`config.mk`:
```
export PLATFORM = asap7
export DESIGN_NAME = vec_cmd_issuer
export DESIGN_NICKNAME = d
export VERILOG_FILES = /design/src/rtl/vec_cmd_issuer.sv
export SDC_FILE = /design/constraint.sdc
export NUM_CORES = 1
export LEC_CHECK = 0
export BUFFER_PORTS_ARGS = -buffer_cell BUFx2_ASAP7_75t_R
export CAP_MARGIN = 20
export CORE_UTILIZATION = 40
export CORNER = WC
export DETAILED_ROUTE_END_ITERATION = 10
export GPL_TIMING_DRIVEN = 1
export PLACE_DENSITY = 0.61
export SETUP_SLACK_MARGIN = 10.0
export SYNTH_ARGS = -nofsm -noshare
export SYNTH_HDL_FRONTEND = slang
export SYNTH_SLANG_ARGS = --single-unit
```
`constraint.sdc`:
```
# times in ps, capacitances in fF
create_clock -name clk_i -period 655 [get_ports clk_i]
set_clock_uncertainty 20 [all_clocks]
set_input_delay 98.25 -clock clk_i [delete_from_list [all_inputs] [get_ports clk_i]]
set_output_delay 98.25 -clock clk_i [all_outputs]
set_load 2 [all_outputs]
```
`src/rtl/vec_cmd_issuer.sv`:
```
// Host-side command issuer for the vector accelerator: buffers commands in a FIFO, issues
// them one at a time with fields held stable, and returns read vectors under valid/yumi.
module vec_cmd_issuer #(
    parameter int unsigned els_p      = 8,
    parameter int unsigned vlen_p     = 8,
    parameter int unsigned vdw_p      = 8,
    parameter int unsigned fifo_els_p = 4,
    localparam int unsigned AddrW     = (els_p > 1) ? $clog2(els_p) : 1,
    localparam int unsigned DataW     = vlen_p * vdw_p
) (
    input  logic              clk_i,
    input  logic              reset_i,
    input  logic              cmd_v_i,
    output logic              cmd_ready_o,
    input  logic [3:0]        cmd_op_i,
    input  logic [AddrW-1:0]  cmd_addrA_i,
    input  logic [AddrW-1:0]  cmd_addrB_i,
    input  logic [AddrW-1:0]  cmd_addrC_i,
    input  logic [vdw_p-1:0]  cmd_scalar_i,
    input  logic [DataW-1:0]  cmd_data_i,
    output logic              res_v_o,
    output logic [DataW-1:0]  res_data_o,
    input  logic              res_yumi_i,
    output logic              acc_v_o,
    input  logic              acc_ready_i,
    output logic [3:0]        acc_op_o,
    output logic [AddrW-1:0]  acc_addrA_o,
    output logic [AddrW-1:0]  acc_addrB_o,
    output logic [AddrW-1:0]  acc_addrC_o,
    output logic [vdw_p-1:0]  acc_scalar_o,
    output logic [DataW-1:0]  acc_data_o,
    input  logic              acc_done_i,
    input  logic [DataW-1:0]  acc_r_data_i,
    output logic              acc_yumi_o,
    output logic              err_o,
    output logic              busy_o,
    output logic [15:0]       retired_o
);

    localparam int unsigned PtrW = $clog2(fifo_els_p);
    localparam logic [PtrW:0] CountFull = (PtrW + 1)'(fifo_els_p);
    localparam logic [3:0] OpRead = 4'b1000;

    typedef enum logic [1:0] {StIdle, StWait, StResult} state_e;

    typedef struct packed {
        logic [3:0]       op;
        logic [AddrW-1:0] addr_a;
        logic [AddrW-1:0] addr_b;
        logic [AddrW-1:0] addr_c;
        logic [vdw_p-1:0] scalar;
        logic [DataW-1:0] data;
    } cmd_t;

    function automatic logic op_legal(input logic [3:0] op);
        case (op)
            4'b0000, 4'b0001, 4'b0010, 4'b0100,
            4'b0101, 4'b0110, 4'b1000, 4'b1001: op_legal = 1'b1;
            default:                            op_legal = 1'b0;
        endcase
    endfunction

    cmd_t            mem_q [fifo_els_p];
    cmd_t            cmd_in;
    cmd_t            head;
    logic [PtrW-1:0] wr_ptr_q, wr_ptr_d;
    logic [PtrW-1:0] rd_ptr_q, rd_ptr_d;
    logic [PtrW:0]   count_q, count_d;
    state_e          state_q, state_d;
    logic            err_q, err_d;
    logic [15:0]     retired_q, retired_d;
    logic [DataW-1:0] res_data_q, res_data_d;
    logic            full, empty, push, pop;

    assign cmd_in = {cmd_op_i, cmd_addrA_i, cmd_addrB_i, cmd_addrC_i, cmd_scalar_i, cmd_data_i};
    assign head   = mem_q[rd_ptr_q];
    assign full   = (count_q == CountFull);
    assign empty  = (count_q == '0);
    assign push   = cmd_v_i & ~full;

    assign cmd_ready_o  = ~full;
    assign acc_op_o     = head.op;
    assign acc_addrA_o  = head.addr_a;
    assign acc_addrB_o  = head.addr_b;
    assign acc_addrC_o  = head.addr_c;
    assign acc_scalar_o = head.scalar;
    assign acc_data_o   = head.data;
    assign res_data_o   = res_data_q;
    assign err_o        = err_q;
    assign retired_o    = retired_q;
    assign busy_o       = ~empty | (state_q != StIdle);

    // The head is only popped at retirement, so acc_* stay put for the whole operation.
    always_comb begin
        state_d    = state_q;
        err_d      = err_q;
        retired_d  = retired_q;
        res_data_d = res_data_q;
        pop        = 1'b0;
        acc_v_o    = 1'b0;
        acc_yumi_o = 1'b0;
        res_v_o    = 1'b0;
        unique case (state_q)
            StIdle: begin
                if (!empty) begin
                    if (!op_legal(head.op)) begin
                        pop   = 1'b1;
                        err_d = 1'b1;
                    end else begin
                        acc_v_o = 1'b1;
                        if (acc_ready_i) state_d = StWait;
                    end
                end
            end
            StWait: begin
                if (acc_done_i && !empty) begin
                    pop       = 1'b1;
                    retired_d = retired_q + 16'd1;
                    if (head.op == OpRead) begin
                        acc_yumi_o = 1'b1;
                        res_data_d = acc_r_data_i;
                        state_d    = StResult;
                    end else begin
                        state_d = StIdle;
                    end
                end
            end
            StResult: begin
                res_v_o = 1'b1;
                if (res_yumi_i) state_d = StIdle;
            end
            default: state_d = StIdle;
        endcase
    end

    always_comb begin
        wr_ptr_d = push ? wr_ptr_q + PtrW'(1) : wr_ptr_q;
        rd_ptr_d = pop  ? rd_ptr_q + PtrW'(1) : rd_ptr_q;
        count_d  = count_q;
        unique case ({push, pop})
            2'b10:   count_d = count_q + (PtrW + 1)'(1);
            2'b01:   count_d = count_q - (PtrW + 1)'(1);
            default: count_d = count_q;
        endcase
    end

    always_ff @(posedge clk_i) begin
        if (reset_i) begin
            wr_ptr_q   <= '0;
            rd_ptr_q   <= '0;
            count_q    <= '0;
            state_q    <= StIdle;
            err_q      <= 1'b0;
            retired_q  <= '0;
            res_data_q <= '0;
        end else begin
            wr_ptr_q   <= wr_ptr_d;
            rd_ptr_q   <= rd_ptr_d;
            count_q    <= count_d;
            state_q    <= state_d;
            err_q      <= err_d;
            retired_q  <= retired_d;
            res_data_q <= res_data_d;
        end
    end

    // Storage needs no reset; the occupancy count guards every read of it.
    always_ff @(posedge clk_i) begin
        if (push) mem_q[wr_ptr_q] <= cmd_in;
    end

endmodule

```
### After elaboration in Yosys (flattened, before gate mapping)

Memories as Yosys holds them, arrays and structs flattened. A register that Yosys moved wholly into a read port is not among the register bits.
Index checks and enable logic that the tools add are counted.

* add/subtract/negate cells: 5
* equal/unequal tests: 11
* multiplexer cells: 25
* bitwise operators: 5
* reductions and logical operators: 10

Operators with widths (count)
* $add A16 B1 Y16 const B: 1
* $mux W2: 8
* $mux W1: 14
* $ne A2 B2 Y1 const B: 5
* $pmux W2 S3: 1
* $pmux W3 S2: 1
* $reduce_and A3 Y1: 2
* $reduce_and A5 Y1: 1
* $add A2 B1 Y2 const B: 2
* $eq A2 B1 Y1 const B: 2
* $eq A2 B2 Y1 const B: 2
* $eq A4 B4 Y1 const B: 1
* $reduce_bool A2 Y1: 2
* $add A3 B1 Y3 const B: 1
* $eq A3 B3 Y1 const B: 1
* $logic_not A3 Y1: 1
* $not A1 Y1: 3
* $sub A3 B1 Y3 const B: 1
* $logic_not A2 Y1: 1
* $pmux W1 S2: 1
* $reduce_and A2 Y1: 1
* $and A1 B1 Y1: 1
* $logic_and A1 B1 Y1: 1
* $logic_not A1 Y1: 1
* $or A1 B1 Y1: 1

* bits in registers: 90
* RAM bits: 340
* bits in read-only memories: 16
* bits of input ports: 155
* output and inout bits: 171
* word-level logic and storage cells: 65
* memories kept: 2

Memories
* mem_q: depth 4, width 85, read ports 1, clocked after Yosys merged registers in 1, write ports 1, RTL line 63 `cmd_t mem_q [fifo_els_p];`
* (name not given): depth 16, width 1, read ports 1, clocked after Yosys merged registers in 0, write ports 0, RTL line 56 `case (op)`

### Depth between registers and ports, before layout

Gate-level depths: netlist (run 1).

* depth in word-level cells: 8
* mapped depth: 11
* gate-level depth less buffers: 6

### Least setup slack after synthesis (run 1)

Ideal clock, no wire load.

* path type: reg-to-output
* start point: reg (tool-made name)
* end point: out acc_yumi_o
* data arrival time: 452.3 ps
* required time: 536.8 ps
* path slack: 84.5 ps
* cell stages (with the launch flop): 10
* buffers on the path: 4
* cell sequence: DFFHQNx1 -> BUFx6f -> NAND2x1 -> OA211x2 -> OR2x2 -> BUFx3 -> OR5x1 -> INVx1 -> BUFx3 -> BUFx3

RTL lines
* end, declared: RTL line 34 `output logic acc_yumi_o,`

==> results of run 1 <==
[where the power goes]
part	internal, W	total (W)	leakage [nW]	switching, W
Clock	0.000262	0.000483	232	0.000220
Combinational	0.000484	0.000868	2730	0.000381
Sequential	0.00101	0.00117	1280	0.000160
[worst max-delay path by stage]
stage | start | end | depth (start not counted)
3_5_place_dp | flop | acc_data_o[41] | 6
2_1_floorplan | flop | acc_yumi_o | 9
6_report | flop | acc_v_o | 7
3_3_place_gp | flop | acc_data_o[41] | 6
5_1_grt | flop | acc_v_o | 8
4_1_cts | flop | acc_v_o | 7
[registers in the layout (all words and copies together), names as in the netlist, named ones only]
signal,cells
state_q,2
retired_o,16
mem_q,340
count_q,3
wr_ptr_q,2
err_o,1
res_data_o,64
rd_ptr_q,2
[what timing repair did]
item	CTS	global route
setup buffers	9	0
pin swaps	27	13
hold buffers	177	6
cloned	17	1
hold endpoints to repair	342	16
gates resized for setup	102	5
endpoints found under the setup margin	83	83
[metrics by stage]
step | hold slack [ps] | setup WS [ps] | cells | power [W]
4_1_cts | 0.146 | -11.4 | 2844 | 0.00254
3_5_place_dp | 65.7 | 64.5 | 2593 | 0.00202
5_1_grt | 0.105 | -26.5 | 2850 | 0.00262
6_report | 8.64 | -3.26 | 2850 | 0.00252
2_1_floorplan | 60.9 | 84.5 | 2200 | 0.00184
3_3_place_gp | 63.9 | 67.0 | 2593 | 0.00201
[final cells by class]
cell class	count	share of cell area [%]
Inverter	189	2.56
Timing Repair Buffer	587	14.9
Multi-Input combinational cell	1351	38.7
Clock buffer	41	3.14
Sequential cell	432	38.2
Clock inverter	7	0.380
Tap cell	243	2.15
[cells by family (layout without fill, tap and decap cells)]
logic type / Yosys count / count (layout) / synth area share [%]
AND/OR/NAND/NOR: 658 / 658 / 20.8
XOR/XNOR: 6 / 6 / 0.344
AO/OA/AOI/OAI: 687 / 687 / 24.4
buffers and inverters: 417 / 824 / 9.39
flip-flops: 432 / 432 / 45.1
[per-layer routing]
metal	share of wire, %	up-vias
M3	46	978
M7	0	-
M6	0	0
M4	9.4	183
M2	42	10700
M1	-	7899
M5	2.9	0
[critical path, delay by kind of cell, from the launching register on]
family,cells,cell delay [ps]
AOI/OAI and AO/OA,2,86
buffers and inverters,3,85
DFF,1,124
and+or+nand+nor,2,105
[layout by cell type, fill, tap and decap left out, types with 8 or more instances in the layout]
master and instances:
BUFx6f 16, INVx1 185, OA211x2 150, AND3x1 16, BUFx16f 28, OR5x1 8
NOR2x1 345, NAND2x1 94, OR4x1 10, OR2x2 152, OAI21x1 91, OA21x2 8
BUFx12f 15, OR3x1 13, AO21x1 423, DFFHQNx1 430, BUFx2 520, AND2x2 13
BUFx3 29, BUFx10 8
==> metrics.txt, run 1 <==
FFs w/ async S/R, synth=0%; clock root buffer=BUFx8; first-pass GRT wire length=between 9 and 10 mm; Syn. warnings=1; Startpoint Class=flop; CTS Buf Count=26; CP Data Arrival Time=about 540 ps; Fmax=between 1.5 and 2 GHz; Netlist Area Pre-Place=about 280 µm²; sink of the worst hold path=mem_q[1][53]; M3 WL=2.87 mm; fin nets=about 2,700; final instance area=roughly 330 µm²; starting density of the core=40.4%; WL M2=roughly 2.6 mm; worst-margin pin slew=between 200 and 250 ps; Final min period=around 660 ps; RSZ-0062 raised after global routing=yes; cell accounting for the most synthesized area=DFFHQNx1; max cap viols=0; worst setup margin=-3.26 ps; vias in the first global route=approximately 19,000; M4 Track Usage GR=under 10%; HPWL after DPL=approximately 3.9 mm; share of the yosys chip area belonging to registers=between 40 and 50%; CP Cell Sequence=BUFx12f, OA211x2, OR4x1, OA21x2, OR3x1, INVx1, BUFx3; final setup fails=2; Synth cell types=27; Yosys reg bits=~430; Die Height=between 20 and 30 µm; Slowest cell on crit path=DFFHQNx3; Layout Utilization=~48%; final hold violation count=0; critical path's largest stage delay=124 ps; top post-synthesis cells by area=DFFHQNx1 45%, AO21x1 13%, NOR2x1 11%, OA211x2 6.3%, OR2x2 4.8%; max_slew headroom=a little under two fifths; First-pass DRT Iterations=4; worst reg2reg path endpoint=res_data_o[20]; placed cell area=between 200 and 300 µm²; hold path startpoint=cmd_data_i[53]; routed length per instance=around 2.2 µm; # rows=97; die width=roughly 28 µm; Setup TNS=-5.92 ps; Fillers=between 3,000 and 4,000; total gr overflow=0; kind of critical path=reg2out; CTS tree=built; worst reg-to-reg setup slack=approximately 56 ps; M2 Use GR=between 20% and 30%; outcome=finished, violations left; core area=692 µm²; Sequential Area=126 µm²; Setup crit end kind=output port; average size of a mapped cell=0.127 µm²; Critical Path Fanout Max=7; Port Buffers=325; num ports=~330; First DRT Iteration DRCs=approximately 370; total vias in the final route=a little under 20,000; count leader, synth=DFFHQNx1; HP Class=in2reg; die area=809 µm²; final wirelength=6.25 mm; VDD IR max=3140 µV; RePlAce Congestion=approximately 0.53; number of antenna-violating nets in the routed design=0; Clk pin slew, worst setup/hold paths=roughly 23 ps; Antenna Cells=0; syn_nets=~2,400; area grow syn2layout=18.0%; Reg2Reg Depth=9; M3 Track Usage GR=between 10% and 20%; M4 Wirelength=between 500 and 600 µm; H-tree levels=1; failing checks=negative setup slack; Sink Count=approximately 430; area of the multi-input gates=between 100 and 150 µm²; post-synth top area share=45.1%; Post-synth top cells=432 x DFFHQNx1, 423 x AO21x1, 345 x NOR2x1; PwrDens=7650 nW/µm²; Synth Flop Type=DFFHQNx1; average vias per placed instance=slightly below 7; Syn Inst Count=2,200; clk buf depth=3; Worst Path Required=roughly 540 ps; crit share post-route=100%; residual DRC count=0; later-pin clock latency in the skew report=roughly 140 ps; grt peak-use layer=M2; LEAKAGE=4240 nW; largest net degree at the start of global routing=86; Min-Delay Path Depth=3; total track usage=8.98%; fin. max-slew vios=0; share of cells above drive strength 1=a little under two fifths
Power figures use the tool's default switching activity.
==> run 2: changes to the inputs <==
REMOVE_ABC_BUFFERS = 1   (was not set)
==> metrics.txt, run 2 (synthesis gave the netlist of run 1 again) <==
share of cells above drive strength 1=36.8% (was 37.5%); num ports=326 (unchanged); die area=809 µm² (unchanged); Antenna Cells=0 (unchanged); CTS tree=built (unchanged); Reg2Reg Depth=8 (was 9); Comb pwr share=34.1% (was 34.4%); VDD IR max=2960 µV (was 3140 µV); max_slew headroom=31.8% (was 37.5%); number of antenna-violating nets in the routed design=0 (unchanged); final wirelength=5.94 mm (was 6.25 mm); Clock power frac=18.3% (was 19.1%); hold path startpoint=cmd_addrA_i[0] (was cmd_data_i[53]); fin nets=2,719 (was 2,742); first-pass GRT wire length=9.25 mm (was 9.58 mm); Layout Cells excl Fill=2,826 (was 2,850); switching share of power=30.2% (about the same); Fillers=3,525 (was 3,482); average vias per placed instance=6.79 (was 6.92); Layout Utilization=46.7% (was 47.7%); Startpoint Class=flop (unchanged); die width=28.4 µm (unchanged); pre-CTS setup slack=46.4 ps (was 64.5 ps); placed insts=2,592 (was 2,593); CP Data Arrival Time=556 ps (was 540 ps); PwrDens=7630 nW/µm² (was 7650 nW/µm²); worst setup margin=-19.5 ps (was -3.26 ps); crit share post-route=103% (was 100%); worst reg-to-reg setup slack=30 ps (was 56 ps); WL M2=2.51 mm (was 2.61 mm); most frequent cells in the layout=529 x BUFx2, 430 x DFFHQNx1, 423 x AO21x1 (was 520 x BUFx2, 430 x DFFHQNx1, 423 x AO21x1); starting density of the core=40.4% (unchanged); later-pin clock latency in the skew report=140 ps (about the same); final hold violation count=0 (unchanged); Fmax=1.48 GHz (was 1.52 GHz); final setup fails=28 (was 2); Slowest cell on crit path=DFFHQNx3 (unchanged); part of the power in registers=47.5% (was 46.5%); residual DRC count=0 (unchanged); Die Height=28.4 µm (unchanged); outcome=finished, violations left (unchanged); total vias in the final route=19,200 (was 19,700); area grow syn2layout=15.6% (was 18.0%); kind of critical path=reg2out (unchanged); max cap viols=0 (unchanged); H-tree levels=1 (unchanged); LEAKAGE=4050 nW (was 4240 nW); max reg flops=340 (unchanged); HPWL after DPL=4.00 mm (was 3.89 mm); total track usage=8.60% (was 8.98%); worst-margin pin slew=218 ps (was 200 ps); sink of the worst hold path=mem_q[3][78] (was mem_q[1][53]); Critical Path Fanout Max=84 (was 7); hold slack=7.18 ps (was 8.64 ps); clock root buffer=BUFx8 (unchanged); fin. max-slew vios=0 (unchanged); internal power=0.00172 W (was 0.00176 W); RSZ-0062 raised after global routing=yes (unchanged); most common cell after layout, fill and taps aside=BUFx2 (unchanged); Clk pin slew, worst setup/hold paths=23 ps (about the same); CTS Buf Count=26 (unchanged); CP Cell Sequence=BUFx4f, BUFx12f, OA211x2, AO21x1, BUFx2 (was BUFx12f, OA211x2, OR4x1, OA21x2, OR3x1, INVx1, BUFx3); routed length per instance=2.10 µm (was 2.19 µm); Largest Register=mem_q (unchanged); Setup crit end kind=output port (unchanged); critical path's largest stage delay=132 ps (was 124 ps); vias in the first global route=18,200 (was 18,700); RePlAce Congestion=0.542 (was 0.534); Setup TNS=-286 ps (was -5.92 ps); Worst Path Required=537 ps (about the same); First-pass DRT Iterations=4 (unchanged); switching power total=0.000745 W (was 0.000761 W); M4 Wirelength=602 µm (was 585 µm); core area=692 µm² (unchanged); largest net degree at the start of global routing=85 (was 86); failing checks=negative setup slack (unchanged); Port Buffers=325 (unchanged); First DRT Iteration DRCs=445 (was 367); clk buf depth=3 (unchanged); M3 WL=2.66 mm (was 2.87 mm); total gr overflow=0 (unchanged); Min-Delay Path Depth=3 (unchanged); Final min period=675 ps (was 658 ps); Sink Count=432 (unchanged); worst reg2reg path endpoint=res_data_o[15] (was res_data_o[20]); HP Class=in2reg (unchanged); # rows=97 (unchanged)
## run 2: stage by stage
| stage | total power [W] | instance area [µm²] |
|---|---|---|
| 2_1_floorplan | 0.00190 | 262 |
| 3_3_place_gp | 0.00200 | 298 |
| 3_5_place_dp | 0.00202 | 298 |
| 4_1_cts | 0.00248 | 322 |
| 5_1_grt | 0.00256 | 323 |
| 6_report | 0.00247 | 323 |
## run 2: how the worst max path moves through the flow
stage | start | to | slack [ps] | cells past startpoint
after global placement | flop | res_data_o[6] | 55 | 7
after CTS | flop | acc_v_o | -18 | 7
after global routing | flop | acc_v_o | -34 | 8
after floorplan | flop | res_data_o[0] | -2381 | 6
final | flop | acc_data_o[0] | -20 | 5
after detailed placement | flop | res_data_o[16] | 46 | 7
## run 2: power by group through the flow
stage	Clock, W	Sequential, W	Combinational (W)
2_1_floorplan	0	0.00120	0.000705
4_1_cts	0.000460	0.00117	0.000846
5_1_grt	0.000479	0.00119	0.000893
6_report	0.000452	0.00117	0.000841
3_3_place_gp	0	0.00119	0.000814
3_5_place_dp	0	0.00119	0.000822
## run 2: timing repair
action | in CTS | in global routing
resized for setup | 39 | 9
hold endpoints to repair | 345 | 9
pin swaps | 6 | 64
endpoints found under the setup margin | 83 | 83
setup buffers | 5 | 1
hold buffers | 177 | 4
## run 2: worst max-delay path: cells and delay by family, from the launching register on
family / cells / cell delay, ps
compound gates: 2 / 116
buf+inv: 3 / 121
flops: 1 / 132
## run 2: cell type report
cell class                      count  area (µm²)  share of cell area [%]
Tap cell                          243        7.09                    2.19
Timing Repair Buffer              564        43.8                    13.6
Clock buffer                       43        9.67                    2.99
Multi-Input combinational cell   1351         128                    39.5
Inverter                          189        8.40                    2.60
Sequential cell                   432         126                    39.0
Clock inverter                      4       0.627                   0.194
## run 2: routing by layer
layer	GRT usage, %	part of all wire, %	up-vias
M6	0	0	0
M2	21.1	42	10300
M7	0	0	-
M4	2.59	10	146
M3	16.8	45	906
M5	1.48	2.9	0
M1	-	-	7852
